`config.mk`:
```
export PLATFORM = ihp-sg13g2
export DESIGN_NAME = adsr_envelope
export DESIGN_NICKNAME = d
export VERILOG_FILES = /design/src/rtl/adsr_envelope.sv
export SDC_FILE = /design/constraint.sdc
export NUM_CORES = 1
export LEC_CHECK = 0
export BUFFER_PORTS_ARGS = -buffer_cell sg13g2_buf_2
export CORE_UTILIZATION = 35
export DETAILED_ROUTE_END_ITERATION = 12
export GPL_ROUTABILITY_DRIVEN = 0
export PLACE_DENSITY = 0.51
export SYNTH_ARGS = -nofsm -noshare
export SYNTH_HDL_FRONTEND = slang
export SYNTH_SLANG_ARGS = --single-unit
```
`constraint.sdc`:
```
create_clock -name clk -period 5.1 [get_ports clk]
set_clock_uncertainty 0.15 [all_clocks]
set_input_delay 0.51 -clock clk [delete_from_list [all_inputs] [get_ports clk]]
set_output_delay 0.51 -clock clk [all_outputs]
set_load 0.03 [all_outputs]
```
`src/rtl/adsr_envelope.sv`:
```
// Gated ADSR amplitude envelope applied to the DDS sine stream.
// Envelope level steps once per prescaler tick; the sample path is a 2-stage registered multiply.
module adsr_envelope #(
  parameter int unsigned TICK_DIV    = 1024,
  parameter int unsigned LEVEL_WIDTH = 16
) (
  input  logic                   clk,
  input  logic                   rst_active_high,
  input  logic                   gate,
  input  logic [LEVEL_WIDTH-1:0] attack_rate,
  input  logic [LEVEL_WIDTH-1:0] decay_rate,
  input  logic [LEVEL_WIDTH-1:0] sustain_level,
  input  logic [LEVEL_WIDTH-1:0] release_rate,
  input  logic [15:0]            sample_in,
  output logic [15:0]            audio_out,
  output logic [LEVEL_WIDTH-1:0] env_level,
  output logic [2:0]             env_state,
  output logic                   active
);

  localparam int unsigned CntW = (TICK_DIV > 2) ? $clog2(TICK_DIV) : 1;
  localparam int unsigned PW   = LEVEL_WIDTH + 17;

  typedef enum logic [2:0] {
    StIdle    = 3'd0,
    StAttack  = 3'd1,
    StDecay   = 3'd2,
    StSustain = 3'd3,
    StRelease = 3'd4
  } state_e;

  state_e                 r_state, w_state_d;
  logic [LEVEL_WIDTH-1:0] r_level, w_level_d;
  logic [CntW-1:0]        r_cnt;
  logic                   r_gate_prev;
  logic                   r_after_rst;
  logic signed [PW-1:0]   r_prod;
  logic [15:0]            r_audio;

  logic                   w_tick, w_rise, w_fall;
  logic [LEVEL_WIDTH:0]   w_sum, w_floor;
  logic signed [PW-1:0]   w_samp_ext, w_lvl_ext, w_prod;

  assign w_tick = (r_cnt == CntW'(TICK_DIV - 1));
  // Edges are masked for one cycle after reset so a gate held through reset does not retrigger.
  assign w_rise = gate & ~r_gate_prev & ~r_after_rst;
  assign w_fall = ~gate & r_gate_prev & ~r_after_rst;

  assign w_sum   = {1'b0, r_level} + {1'b0, attack_rate};
  assign w_floor = {1'b0, sustain_level} + {1'b0, decay_rate};

  always_comb begin
    w_state_d = r_state;
    w_level_d = r_level;
    if (w_rise) begin
      w_state_d = StAttack;
    end else if (w_fall && (r_state == StAttack || r_state == StDecay ||
                            r_state == StSustain)) begin
      w_state_d = StRelease;
    end else if (w_tick) begin
      case (r_state)
        StAttack: begin
          if (w_sum >= {1'b0, {LEVEL_WIDTH{1'b1}}}) begin
            w_level_d = {LEVEL_WIDTH{1'b1}};
            w_state_d = StDecay;
          end else begin
            w_level_d = w_sum[LEVEL_WIDTH-1:0];
          end
        end
        StDecay: begin
          if ({1'b0, r_level} <= w_floor) begin
            w_level_d = sustain_level;
            w_state_d = StSustain;
          end else begin
            w_level_d = r_level - decay_rate;
          end
        end
        StSustain: w_level_d = sustain_level;
        StRelease: begin
          if (r_level <= release_rate) begin
            w_level_d = '0;
            w_state_d = StIdle;
          end else begin
            w_level_d = r_level - release_rate;
          end
        end
        default: w_level_d = '0;
      endcase
    end
  end

  always_ff @(posedge clk) begin
    if (rst_active_high) begin
      r_state     <= StIdle;
      r_level     <= '0;
      r_cnt       <= '0;
      r_gate_prev <= 1'b0;
      r_after_rst <= 1'b1;
    end else begin
      r_state     <= w_state_d;
      r_level     <= w_level_d;
      r_cnt       <= w_tick ? '0 : r_cnt + CntW'(1);
      r_gate_prev <= gate;
      r_after_rst <= 1'b0;
    end
  end

  // Level is zero-extended so the product is a signed-by-unsigned multiply.
  assign w_samp_ext = PW'($signed(sample_in));
  assign w_lvl_ext  = PW'({1'b0, r_level});
  assign w_prod     = w_samp_ext * w_lvl_ext;

  always_ff @(posedge clk) begin
    if (rst_active_high) begin
      r_prod  <= '0;
      r_audio <= '0;
    end else begin
      r_prod  <= w_prod;
      r_audio <= r_prod[LEVEL_WIDTH+15:LEVEL_WIDTH];
    end
  end

  assign audio_out = r_audio;
  assign env_level = r_level;
  assign env_state = r_state;
  assign active    = (r_state != StIdle);

endmodule

```
==> Implementation_results.wiki, run 1 <==
{| class="wikitable"
! Metric !! Value
|-
| Run status || complete, but fails checks
|-
| Violated checks || max-fanout violations
|-
| XOR/XNOR share of the synthesized area || 0.2560
|-
| Drt initial violations || 905
|-
| Clock root buffer master || sg13g2_buf_16
|-
| Total overflow reported by the global router || 0
|-
| Post-Synthesis Mean Instance Area || 11.00 sq um
|-
| Crit path capture type || flop
|-
| Post-synthesis share of cell area spent on and, or, nand and nor gates || 0.3178
|-
| Number of sinks on the clock net || 63
|-
| Vias after detailed routing || 18,010
|-
| Leakage || 3560 nW
|-
| Final setup vio count || 0
|-
| Detailed-placement wirelength estimate || 60.98 mm
|-
| Cell family contributing the most delay on the critical path || compound AO/OA/AOI/OAI gates
|-
| Post-route DRC violation count || 0
|-
| Fin. Hold Viols || 0
|-
| Number of nets in the final layout || 3,022
|-
| Pins over their fanout limit || 1
|-
| Share of layout cells above drive strength 1 || 0.05684
|-
| Longest individual stage delay on the worst path || 250 ps
|-
| Fmax || 215.3 MHz
|-
| Height of the chip || 331.9 microns
|-
| Final count of pins violating max slew || 0
|-
| Critical-path top delay cell || sg13g2_a21oi_2
|-
| Critical Path Start Type || input port
|-
| WL final || 71.65 mm
|-
| Share of cell area taken by muxes after synthesis || 0.01530
|-
| Period utilisation layout || 0.9106
|-
| Main combinational cell family by area after synthesis || simple AND/OR/NAND/NOR gates
|-
| Largest net degree at the start of global routing || 17
|-
| Critical path fanouts, max || 8
|-
| Starting utilization of the core area || 0.3532
|-
| Port Buf Inserts || 118
|-
| Post-route standard cell area excluding fillers || 31,850 sq um
|-
| Unrepaired setup endpoints after global routing || no
|-
| CTS Buffer Depth || 2
|-
| Detailed Routing Iterations Pass 1 || 7
|-
| Crit path kind || input port to flop
|-
| Diodes inserted || 0
|-
| Metal2 WL || 36.22 mm
|-
| Non-filler cells in the finished layout || 2,938
|-
| Compound-gate portion of the synthesized area || 0.2037
|-
| Critical path's most frequent cell || sg13g2_a221oi_1
|-
| Worst EP required || 5020 ps
|-
| Count of cell types in the netlist || 36
|-
| Register cell area after layout || 3086 sq um
|-
| Number of global-route vias before repair || 17,450
|-
| Slew margin rel. || 0.8381
|-
| Worst Path Arrival || 4570 ps
|-
| Buffers and inverters on the worst path || 2
|-
| Most frequently used cell type in the post-synthesis netlist || sg13g2_nand2_1
|-
| Mapped Area || 30,840 sq um
|-
| Clock network latency to the later pin of the worst-skew pair || 220 ps
|-
| Per-cell routed wire length || 24.39 microns
|-
| Antenna violation net count after detailed routing || 0
|-
| Area inside the core boundary || 87,320 sq um
|-
| Clock buffer count from CTS || 17
|-
| Metal4 wirelength from detailed routing || 2.935 mm
|-
| Placed cells || 2,911
|-
| Fillers || 5,958
|-
| Portion of the post-synthesis area used by sequential elements || 0.1001
|-
| Multi-input gate area in the final layout || 24,470 sq um
|-
| Top cell types by occurrence after synthesis || sg13g2_nand2_1 (444), sg13g2_xnor2_1 (408), sg13g2_o21ai_1 (273), sg13g2_nor2_1 (260), sg13g2_a21oi_1 (168)
|-
| Clock tree from TritonCTS || built
|-
| Total negative setup slack || 0 ps
|-
| Clock-pin slew on the worst setup and hold paths || 20 ps
|-
| CTS H-tree lvls || 4
|-
| Worst voltage drop across the vdd grid || 5.704 mV
|-
| Overall die width || 331.9 microns
|-
| Area delta synth->final || 3.277%
|-
| Slew at the pin closest to its max-slew limit || 405.9 ps
|-
| Maxcap violations || 0
|-
| Area fraction of the dominant cell type after synthesis || 0.1920
|-
| Power density cells || 51.10 nW/um^2
|-
| Wire length of the first global-routing pass || 112.0 mm
|-
| Post-synthesis cell type with the largest combined area || sg13g2_xnor2_1
|-
| Via-per-instance ratio || 6.130
|-
| Full die area || 110,100 sq um
|-
| Metal3 wire length || 32.49 mm
|-
| Warnings from Yosys || 1
|-
| Cell count after synthesis || 2,805
|-
| Path class of the lowest-slack min-delay path || flop to flop
|-
| Combined global-route utilization of all metal layers || 0.08338
|-
| Synth Register Bits || 63
|-
| Top area cells in the synthesized netlist || sg13g2_xnor2_1 (19%), sg13g2_nand2_1 (10%), sg13g2_dfrbpq_1 (10%)
|-
| Top Ports || 119
|-
| Count of hold-fix buffers inserted at cts || 0
|-
| Total cell area at the placement stage || 30,990 sq um
|-
| Final worst path period need || 4644 ps
|-
| Top FF cell, synth || sg13g2_dfrbpq_1
|-
| Well-tap cell count || 0
|-
| Count of standard-cell rows || 78
|-
| Antenna violations before repair || 0
|}
## area by class of cell
class,count,area share
Clock inverter,1,0.0001709
Timing Repair Buffer,310,0.07861
Sequential cell,63,0.09689
Clock buffer,17,0.02421
Inverter,103,0.01771
Tie cell,63,0.01435
Multi-Input combinational cell,2381,0.7681
## layout by cell type (no fill, tap or decap), types with 66 or more instances in the layout
master / count
sg13g2_a22oi_1: 66
sg13g2_nor2_1: 260
sg13g2_o21ai_1: 273
sg13g2_xor2_1: 136
sg13g2_and2_1: 82
sg13g2_buf_2: 132
sg13g2_a21oi_1: 166
sg13g2_inv_1: 102
sg13g2_nand2_1: 444
sg13g2_nor2b_1: 67
sg13g2_buf_1: 176
sg13g2_xnor2_1: 408
## final timing paths
kind | startpoint | endpoint | slack (ps) | depth (start not counted)
worst max-delay path | sustain_level[0] | env_level[0]$_SDFFE_PP0P_ | 460 | 28
worst min-delay path | r_prod[30]$_SDFF_PP0_ | audio_out[14]$_SDFF_PP0_ | 110 | 1
worst max register to register | env_level[3]$_SDFFE_PP0P_ | r_prod[29]$_SDFF_PP0_ | 490 | 29
worst min register to register | r_prod[30]$_SDFF_PP0_ | audio_out[14]$_SDFF_PP0_ | 110 | 1
## per-layer routing
| metal | global-route usage | share of wire |
|---|---|---|
| Metal5 | 0 | 0 |
| Metal4 | 0.003371 | 0.041 |
| Metal3 | 0.1389 | 0.45 |
| Metal2 | 0.1967 | 0.51 |
## state kept, by name, indices dropped and copies added, names as in the netlist
register	count
r_prod	16
env_state	3
env_level	16
audio_out	16
r_cnt	10
r_after_rst	1
r_gate_prev	1
## stage by stage
step | hold WS [ps] | setup WS (ps) | util | power [W]
after floorplan | 96.36 | 961.8 | - | 0.0009015
after CTS | 94.23 | 291.7 | 0.3638 | 0.001646
after global placement | 101.3 | 135.7 | 0.3549 | 0.0009578
after detailed placement | 101.2 | 63.65 | 0.3549 | 0.0009619
after global routing | 114.4 | 6.482 | 0.3648 | 0.001699
final | 105.2 | 456.0 | 0.3648 | 0.001628
## cell families (layout without fill, tap and decap cells)
logic type | Yosys count | after routing
AOI/OAI and AO/OA | 622 | 622
buffers and inverters | 360 | 431
and+or+nand+nor | 1189 | 1189
DFF | 63 | 63
xor gates and xnor gates | 544 | 544
other | 1 | 63
muxes | 26 | 26
## repair_timing
action | CTS | global route
endpoints found under the setup margin | 0 | 11
setup buffers | 0 | 9
gates resized for setup | 0 | 4
## power by group
group	internal (W)	switching (W)
combinational	0.000104	0.000165
sequential	0.000686	0.00000309
clock	0.000480	0.000186
total	0.00127	0.000354
## worst reg2reg max path: cells and delay by family (launching register included)
family                 cells  stage delay, ps
AO/OA/AOI/OAI             13            1730
AND/OR/NAND/NOR            8             950
XOR/XNOR                   5             930
buffers and inverters      3             520
flip-flops                 1             240
(Power assumes the default switching activity.)
==> run 2, diff against run 1 <==
--- a/config.mk
+++ b/config.mk
@@ -5,6 +5,7 @@
 export SDC_FILE = /design/constraint.sdc
 export NUM_CORES = 1
 export LEC_CHECK = 0
+export ABC_AREA = 1
 export BUFFER_PORTS_ARGS = -buffer_cell sg13g2_buf_2
 export CORE_UTILIZATION = 35
 export DETAILED_ROUTE_END_ITERATION = 12
==> run 2 against run 1 <==
Net effect: the flow still finishes with violations (max-fanout violations); hold slack improved by 0.66 ps; utilization is 0.80 points higher; non-clock buffer count shrank 91; area after synthesis decreased by 12%; sequential share of layout area rose by 1.1 points; routed wire length down 16%; count of clock-buffer cells in the layout unchanged; die area down 11%; critical path type is now flop to flop; largest power group unchanged.
==> Implementation_results.wiki, run 2 <==
{| class="wikitable"
! Metric !! Value
|-
| Run status || complete, but fails checks (unchanged)
|-
| Violated checks || max-fanout violations (unchanged)
|-
| Compound-gate portion of the synthesized area || 0.1305 (was 0.2037)
|-
| Portion of the post-synthesis area used by sequential elements || 0.1134 (was 0.1001)
|-
| Detailed Routing Iterations Pass 1 || 4 (was 7)
|-
| Port Buf Inserts || 118 (unchanged)
|-
| CTS H-tree lvls || 4 (unchanged)
|-
| Metal4 wirelength from detailed routing || 1.422 mm (was 2.935 mm)
|-
| Area inside the core boundary || 76,820 sq um (was 87,320 sq um)
|-
| Beginning of the worst register-to-register path || env_level[1]$_SDFFE_PP0P_ (was env_level[3]$_SDFFE_PP0P_)
|-
| WL final || 60.16 mm (was 71.65 mm)
|-
| Worst EP required || 5060 ps (was 5020 ps)
|-
| Clock buffer count from CTS || 17 (unchanged)
|-
| Final Power || 0.001605 W (was 0.001628 W)
|-
| Metal3 wire length || 25.12 mm (was 32.49 mm)
|-
| Relative contribution of combinational cells to total power || 0.152 (was 0.166)
|-
| Clock network latency to the later pin of the worst-skew pair || 230 ps (was 220 ps)
|-
| Number of global-route vias before repair || 15,250 (was 17,450)
|-
| Overall die width || 313.8 microns (was 331.9 microns)
|-
| Start point of the critical path || env_level[1]$_SDFFE_PP0P_ (was sustain_level[0])
|-
| Setup slack on the worst flop-to-flop path || 880 ps (was 490 ps)
|-
| Starting utilization of the core area || 0.3542 (was 0.3532)
|-
| Maxcap violations || 0 (unchanged)
|-
| Count of hold-fix buffers inserted at cts || 0 (unchanged)
|-
| Register cell area after layout || 3086 sq um (unchanged)
|-
| Final count of pins violating max slew || 0 (unchanged)
|-
| Worst Path Arrival || 4180 ps (was 4570 ps)
|-
| Worst voltage drop across the vdd grid || 1.969 mV (was 5.704 mV)
|-
| Metal2 WL || 33.61 mm (was 36.22 mm)
|-
| Fmax || 236.8 MHz (was 215.3 MHz)
|-
| End point of the critical path || r_prod[29]$_SDFF_PP0_ (was env_level[0]$_SDFFE_PP0P_)
|-
| Cell count after synthesis || 2,614 (was 2,805)
|-
| Warnings from Yosys || 1 (unchanged)
|-
| Critical path fanouts, max || 8 (unchanged)
|-
| Count of cell types in the netlist || 37 (was 36)
|-
| Area delta synth->final || 5.261% (was 3.277%)
|-
| Post-synthesis cell type with the largest combined area || sg13g2_xnor2_1 (unchanged)
|-
| Antenna violation net count after detailed routing || 0 (unchanged)
|-
| Total negative setup slack || 0 ps (unchanged)
|-
| Top FF cell, synth || sg13g2_dfrbpq_1 (unchanged)
|-
| Multi-input gate area in the final layout || 20,810 sq um (was 24,470 sq um)
|-
| Well-tap cell count || 0 (unchanged)
|-
| Pins over their fanout limit || 1 (unchanged)
|-
| Net load switching power || 0.0003378 W (was 0.0003538 W)
|-
| Top cell types by occurrence after synthesis || sg13g2_nand2_1 (548), sg13g2_inv_1 (296), sg13g2_xnor2_1 (276), sg13g2_nor2_1 (239), sg13g2_a21oi_1 (198) (was sg13g2_nand2_1 (444), sg13g2_xnor2_1 (408), sg13g2_o21ai_1 (273), sg13g2_nor2_1 (260), sg13g2_a21oi_1 (168))
|-
| Most frequent standard cell in the layout excluding fill and tap cells || sg13g2_nand2_1 (unchanged)
|-
| Depth of the worst register-to-register path || 39 (was 29)
|-
| Critical-path top delay cell || sg13g2_buf_1 (was sg13g2_a21oi_2)
|-
| Share of cell area taken by muxes after synthesis || 0 (was 0.01530)
|-
| Crit path kind || flop to flop (was input port to flop)
|-
| Part of the total power dissipated in the clock network || 0.419 (was 0.411)
|-
| Post-Synthesis Mean Instance Area || 10.41 sq um (was 11.00 sq um)
|-
| Antenna violations before repair || 0 (unchanged)
|-
| Longest individual stage delay on the worst path || 220 ps (was 250 ps)
|-
| Total overflow reported by the global router || 0 (unchanged)
|-
| Part of the power in registers || 0.429 (was 0.423)
|-
| Clock root buffer master || sg13g2_buf_16 (unchanged)
|-
| Top area cells in the synthesized netlist || sg13g2_xnor2_1 (15%), sg13g2_nand2_1 (15%), sg13g2_dfrbpq_1 (11%) (was sg13g2_xnor2_1 (19%), sg13g2_nand2_1 (10%), sg13g2_dfrbpq_1 (10%))
|-
| Via-per-instance ratio || 5.501 (was 6.130)
|-
| Worst slack on hold paths || 105.8 ps (was 105.2 ps)
|-
| Synth Register Bits || 63 (unchanged)
|-
| P_int || 0.001264 W (was 0.001270 W)
|-
| Fin. Hold Viols || 0 (unchanged)
|-
| Combined global-route utilization of all metal layers || 0.08077 (was 0.08338)
|-
| Path class of the lowest-slack min-delay path || flop to flop (unchanged)
|-
| Largest net degree at the start of global routing || 17 (unchanged)
|-
| Switching share of power || 0.2105 (was 0.2174)
|-
| Final setup vio count || 0 (unchanged)
|-
| Critical path's most frequent cell || sg13g2_nand2_1 (was sg13g2_a221oi_1)
|-
| Period utilisation layout || 0.8281 (was 0.9106)
|-
| Highest layer used for signal routing || Metal4 (unchanged)
|-
| Number of nets in the final layout || 2,885 (was 3,022)
|-
| CTS Buffer Depth || 2 (unchanged)
|-
| Leakage || 3071 nW (was 3560 nW)
|-
| XOR/XNOR share of the synthesized area || 0.2374 (was 0.2560)
|-
| Share of layout cells above drive strength 1 || 0.08318 (was 0.05684)
|-
| Clock tree from TritonCTS || built (unchanged)
|-
| Clock-pin slew on the worst setup and hold paths || 20 ps (about the same)
|-
| Diodes inserted || 0 (unchanged)
|-
| Detailed-placement wirelength estimate || 52.39 mm (was 60.98 mm)
|-
| Unrepaired setup endpoints after global routing || no (unchanged)
|-
| Fillers || 5,344 (was 5,958)
|-
| Main combinational cell family by area after synthesis || simple AND/OR/NAND/NOR gates (unchanged)
|-
| Top library cells by usage in the layout, fill and taps aside || sg13g2_nand2_1 (548), sg13g2_inv_1 (297), sg13g2_xnor2_1 (276) (was sg13g2_nand2_1 (444), sg13g2_xnor2_1 (408), sg13g2_o21ai_1 (273))
|-
| R2R Path End || r_prod[29]$_SDFF_PP0_ (unchanged)
|-
| Number of sinks on the clock net || 63 (unchanged)
|-
| Critical Path Start Type || flop (was input port)
|-
| Slew at the pin closest to its max-slew limit || 354.8 ps (was 405.9 ps)
|-
| Final worst path period need || 4223 ps (was 4644 ps)
|-
| Crit path capture type || flop (unchanged)
|-
| Post-synthesis share of cell area spent on and, or, nand and nor gates || 0.3969 (was 0.3178)
|-
| Per-cell routed wire length || 21.48 microns (was 24.39 microns)
|-
| Area fraction of the dominant cell type after synthesis || 0.1472 (was 0.1920)
|-
| Slew margin rel. || 0.8585 (was 0.8381)
|-
| Wire length of the first global-routing pass || 95.29 mm (was 112.0 mm)
|-
| Height of the chip || 313.8 microns (was 331.9 microns)
|-
| Count of standard-cell rows || 73 (was 78)
|-
| Post-CTS Repair Setup Buffers || 0 (unchanged)
|-
| Count of instances resized after the clock tree is built || 0 (unchanged)
|-
| Drt initial violations || 716 (was 905)
|-
| Most frequently used cell type in the post-synthesis netlist || sg13g2_nand2_1 (unchanged)
|-
| Power density cells || 56.02 nW/um^2 (was 51.10 nW/um^2)
|-
| Post-route DRC violation count || 0 (unchanged)
|-
| Full die area || 98,480 sq um (was 110,100 sq um)
|-
| Mapped Area || 27,210 sq um (was 30,840 sq um)
|-
| Top Ports || 119 (unchanged)
|-
| Vias after detailed routing || 15,410 (was 18,010)
|}
-- run 2: per-stage QoR --
step	utilization	setup WS, ps	instance area [sq um]	std cells
floorplan	-	1546	27660	2676
global placement	0.3627	868.1	27860	2783
detailed placement	0.3627	780.5	27860	2783
CTS	0.3728	837.5	28640	2801
global route	0.3728	354.8	28640	2801
finish	0.3728	876.8	28640	2801
-- run 2: worst min path at each step --
| stage | from | end | depth (start not counted) |
|---|---|---|---|
| finish | r_prod[23]$_SDFF_PP0_ | audio_out[7]$_SDFF_PP0_ | 1 |
| global route | r_prod[23]$_SDFF_PP0_ | audio_out[7]$_SDFF_PP0_ | 1 |
| CTS | r_prod[17]$_SDFF_PP0_ | audio_out[1]$_SDFF_PP0_ | 1 |
| detailed placement | r_prod[31]$_SDFF_PP0_ | audio_out[15]$_SDFF_PP0_ | 1 |
| global placement | r_prod[27]$_SDFF_PP0_ | audio_out[11]$_SDFF_PP0_ | 1 |
| floorplan | r_cnt[0]$_SDFF_PP0_ | r_cnt[0]$_SDFF_PP0_ | 1 |
-- run 2: area by class of cell --
type / count / share of cell area
clock buffers: 17 / 0.02692
inverters: 305 / 0.05955
multi-input cells: 2133 / 0.7266
repair buffers: 219 / 0.06303
tie cells: 63 / 0.01596
clock inverters: 1 / 0.0001901
flip-flops and latches: 63 / 0.1078
-- run 2: power by group through the flow --
stage               logic [W]  registers, W  clock network [W]
detailed placement   0.000244      0.000693                  0
CTS                  0.000245      0.000688           0.000689
finish               0.000244      0.000688           0.000672
global route         0.000274      0.000688           0.000718
global placement     0.000242      0.000693                  0
floorplan            0.000177      0.000698                  0
-- run 2: cell families (layout without fill, tap and decap cells) --
logic type / count (synthesis) / in the layout
and+or+nand+nor: 1321 / 1321
xor gates and xnor gates: 445 / 445
buffers and inverters: 417 / 542
AOI/OAI and AO/OA: 367 / 367
DFF: 63 / 63
other: 1 / 63
-- run 2: layer usage --
| layer | vias up | GRT usage |
|---|---|---|
| Metal1 | 8472 | - |
| Metal2 | 6680 | 0.2039 |
| Metal3 | 256 | 0.1262 |
| Metal4 | 0 | 0.0002598 |
| Metal5 | - | 0 |
-- run 2: critical path: cells and delay by family, from the launching register on --
kind                   cells  cell delay (ps)
AO/OA/AOI/OAI              1              100
XOR/XNOR                   4              660
buffers and inverters      3              510
flip-flops                 1              210
AND/OR/NAND/NOR           31             2470
==> run 3, diff against run 2 <==
--- a/config.mk
+++ b/config.mk
@@ -5,7 +5,7 @@
 export SDC_FILE = /design/constraint.sdc
 export NUM_CORES = 1
 export LEC_CHECK = 0
-export ABC_AREA = 1
+export ABC_AREA = 0
 export BUFFER_PORTS_ARGS = -buffer_cell sg13g2_buf_2
 export CORE_UTILIZATION = 35
 export DETAILED_ROUTE_END_ITERATION = 12
==> constraint.sdc (replaced) <==
create_clock -name clk -period 3.9 [get_ports clk]
set_clock_uncertainty 0.15 [all_clocks]
set_input_delay 0.39 -clock clk [delete_from_list [all_inputs] [get_ports clk]]
set_output_delay 0.39 -clock clk [all_outputs]
set_load 0.03 [all_outputs]
==> run 3 against run 2 <==
Net effect: the run ends with max-fanout violations, negative setup slack unresolved; design area rose by 37%; cell count rose by 32%; flip-flop and latch count did not move; combinational power rose by 70%.
==> Implementation_results.wiki, run 3 (synthesis gave the netlist of run 1 again) <==
{| class="wikitable"
! Metric !! Value
|-
| Vias after detailed routing || 20,570 (was 15,410)
|-
| Top Ports || 119 (unchanged)
|-
| Slew margin rel. || 0.8213 (was 0.8585)
|-
| Drt initial violations || 1,076 (was 716)
|-
| Area delta synth->final || 26.89% (was 5.261%)
|-
| Clock-pin slew on the worst setup and hold paths || 30 ps (was 20 ps)
|-
| Largest net degree at the start of global routing || 17 (unchanged)
|-
| Pins over their fanout limit || 1 (unchanged)
|-
| Full die area || 110,100 sq um (was 98,480 sq um)
|-
| Number of global-route vias before repair || 19,810 (was 15,250)
|-
| Final worst path period need || 4165 ps
|-
| Via-per-instance ratio || 5.567 (was 5.501)
|-
| Violated checks || max-fanout violations, negative setup slack (was max-fanout violations)
|-
| CTS H-tree lvls || 4 (unchanged)
|-
| Critical path fanouts, max || 5 (was 8)
|-
| Crit path capture type || flop (unchanged)
|-
| Top library cells by usage in the layout, fill and taps aside || sg13g2_buf_1 (790), sg13g2_nand2_1 (422), sg13g2_xnor2_1 (408) (was sg13g2_nand2_1 (548), sg13g2_inv_1 (297), sg13g2_xnor2_1 (276))
|-
| Per-cell routed wire length || 21.17 microns (was 21.48 microns)
|-
| Unrepaired setup endpoints after global routing || yes (was no)
|-
| Non-filler cells in the finished layout || 3,694 (was 2,801)
|-
| Wire length of the first global-routing pass || 122.7 mm (was 95.29 mm)
|-
| Combined global-route utilization of all metal layers || 0.09080 (was 0.08077)
|-
| Starting utilization of the core area || 0.3532 (was 0.3542)
|-
| Worst slack on hold paths || 104.7 ps (was 105.8 ps)
|-
| WL final || 78.19 mm (was 60.16 mm)
|-
| Worst EP required || 3850 ps (was 5060 ps)
|-
| Count of hold-fix buffers inserted at cts || 0 (unchanged)
|-
| Most frequent standard cell in the layout excluding fill and tap cells || sg13g2_buf_1 (was sg13g2_nand2_1)
|-
| Detailed Routing Iterations Pass 1 || 5 (was 4)
|-
| Fmax || 240.1 MHz
|-
| Post-route standard cell area excluding fillers || 39,140 sq um (was 28,640 sq um)
|-
| Count of standard-cell rows || 78 (was 73)
|-
| Worst voltage drop across the vdd grid || 6.868 mV (was 1.969 mV)
|-
| Leakage || 3179 nW (was 3071 nW)
|-
| Clock network latency to the later pin of the worst-skew pair || 220 ps (was 230 ps)
|-
| Number of nets in the final layout || 3,778 (was 2,885)
|-
| Post-route DRC violation count || 0 (unchanged)
|-
| Final setup vio count || 23 (was 0)
|-
| CTS Buffer Depth || 2 (unchanged)
|-
| Area inside the core boundary || 87,320 sq um (was 76,820 sq um)
|-
| Total cell area at the placement stage || 36,420 sq um (was 27,860 sq um)
|-
| Antenna violation net count after detailed routing || 0 (unchanged)
|-
| Well-tap cell count || 0 (unchanged)
|-
| Run status || complete, but fails checks (unchanged)
|-
| Slew at the pin closest to its max-slew limit || 448.1 ps (was 354.8 ps)
|-
| Fillers || 5,730 (was 5,344)
|-
| Clock tree from TritonCTS || built (unchanged)
|-
| Total overflow reported by the global router || 0 (unchanged)
|-
| Number of sinks on the clock net || 63 (unchanged)
|-
| Path class of the lowest-slack min-delay path || flop to flop (unchanged)
|-
| Share of layout cells above drive strength 1 || 0.1148 (was 0.08318)
|-
| Diodes inserted || 0 (unchanged)
|-
| Worst Path Arrival || 4110 ps (was 4180 ps)
|-
| Height of the chip || 331.9 microns (was 313.8 microns)
|-
| Power density cells || 56.07 nW/um^2 (was 56.02 nW/um^2)
|-
| Crit path kind || input port to flop (was flop to flop)
|-
| Port Buf Inserts || 118 (unchanged)
|-
| Antenna violations before repair || 0 (unchanged)
|-
| Setup WS post-layout || -265.5 ps (was 876.8 ps)
|-
| Maxcap violations || 0 (unchanged)
|-
| Final core utilization || 0.4482 (was 0.3728)
|-
| Critical Path Start Type || input port (was flop)
|-
| Placed cells || 3,558 (was 2,783)
|-
| Detailed-placement wirelength estimate || 65.84 mm (was 52.39 mm)
|-
| Final count of pins violating max slew || 0 (unchanged)
|-
| Clock buffer count from CTS || 17 (unchanged)
|-
| Overall die width || 331.9 microns (was 313.8 microns)
|-
| Clock root buffer master || sg13g2_buf_16 (unchanged)
|-
| Fin. Hold Viols || 0 (unchanged)
|-
| Period utilisation layout || 1.068
|}
## run 3: changes by cell type in the layout (fill, tap and decap cells not counted), moves of 53 or more
cell,change
sg13g2_buf_2,+81
sg13g2_inv_1,-196
sg13g2_or2_1,+60
sg13g2_xnor2_1,+132
sg13g2_nand2b_1,-53
sg13g2_nand2_1,-126
sg13g2_o21ai_1,+163
sg13g2_a22oi_1,+53
sg13g2_buf_1,+690
sg13g2_nand3_1,-91
sg13g2_a21oi_1,-66
## run 3: layout make-up
class / count / area, sq um / area share
sequential: 63 / 3103 / 0.07928
timing repair buffer: 1066 / 9206 / 0.2352
clock buffer: 17 / 771.1 / 0.01970
inverter: 103 / 587.9 / 0.01502
multi-input combinational: 2381 / 25010 / 0.6389
clock inverter: 1 / 5.443 / 0.0001391
tie: 63 / 457.2 / 0.01168
## run 3: worst max-delay path, cell delays in order
cell             delay (ps)
sg13g2_buf_2            120
sg13g2_buf_1            160
sg13g2_nand2_1          100
sg13g2_xnor2_1          120
sg13g2_xnor2_1          140
sg13g2_a21o_1           170
sg13g2_a21o_1           130
sg13g2_a21oi_1          120
sg13g2_o21ai_1          200
sg13g2_a21o_1           200
sg13g2_nand3_1          110
sg13g2_a221oi_1         150
sg13g2_mux2_1           140
sg13g2_a21o_1           130
sg13g2_a21oi_2           80
sg13g2_or4_1            220
sg13g2_a21oi_2           80
sg13g2_or3_2            100
sg13g2_a22oi_1          130
sg13g2_o21ai_1          120
sg13g2_nand4_1          190
sg13g2_o21ai_1           90
sg13g2_nand4_1          190
sg13g2_a22oi_1          170
sg13g2_o21ai_1          100
sg13g2_a22oi_1          110
sg13g2_xnor2_1          110
sg13g2_nor2_1            40
## run 3: repair_timing
item / 4_1_cts / 5_1_grt
pin swaps: 92 / 135
resized for setup: 77 / 124
endpoints found under the setup margin: 26 / 30
setup buffers: 79 / 56
## run 3: per-layer routing
layer | part of all wire | vias up | track usage | routed length [microns]
Metal5 | 0 | - | 0 | 0
Metal2 | 0.52 | 8981 | 0.2203 | 40270
Metal4 | 0.043 | 0 | 0.001915 | 3384
Metal1 | - | 11010 | - | -
Metal3 | 0.44 | 580 | 0.1479 | 34540
## run 3: path summary, 6_finish.rpt
kind	endpoint	startpoint	slack, ps	depth (start not counted)
setup / recovery	r_prod[29]$_SDFF_PP0_	sample_in[3]	-270	28
hold / removal	audio_out[5]$_SDFF_PP0_	r_prod[21]$_SDFF_PP0_	100	1
setup reg to reg	r_prod[29]$_SDFF_PP0_	env_level[10]$_SDFFE_PP0P_	-230	30
hold reg to reg	audio_out[5]$_SDFF_PP0_	r_prod[21]$_SDFF_PP0_	100	1
## run 3: per-stage QoR
step | setup TNS (ps) | worst slack, ps | power, W
2_1_floorplan | 0 | 2.182 | 0.001179
3_3_place_gp | -8655 | -543.5 | 0.001294
3_5_place_dp | -11440 | -603.6 | 0.001303
4_1_cts | -748.2 | -213.0 | 0.002205
5_1_grt | -9312 | -598.4 | 0.002289
6_report | -2126 | -265.5 | 0.002195
## run 3: power breakdown
part | total, W | switching [W] | internal, W
logic | 0.000416 | 0.000236 | 0.000180
registers | 0.000901 | 0.00000393 | 0.000897
clock network | 0.000877 | 0.000246 | 0.000628
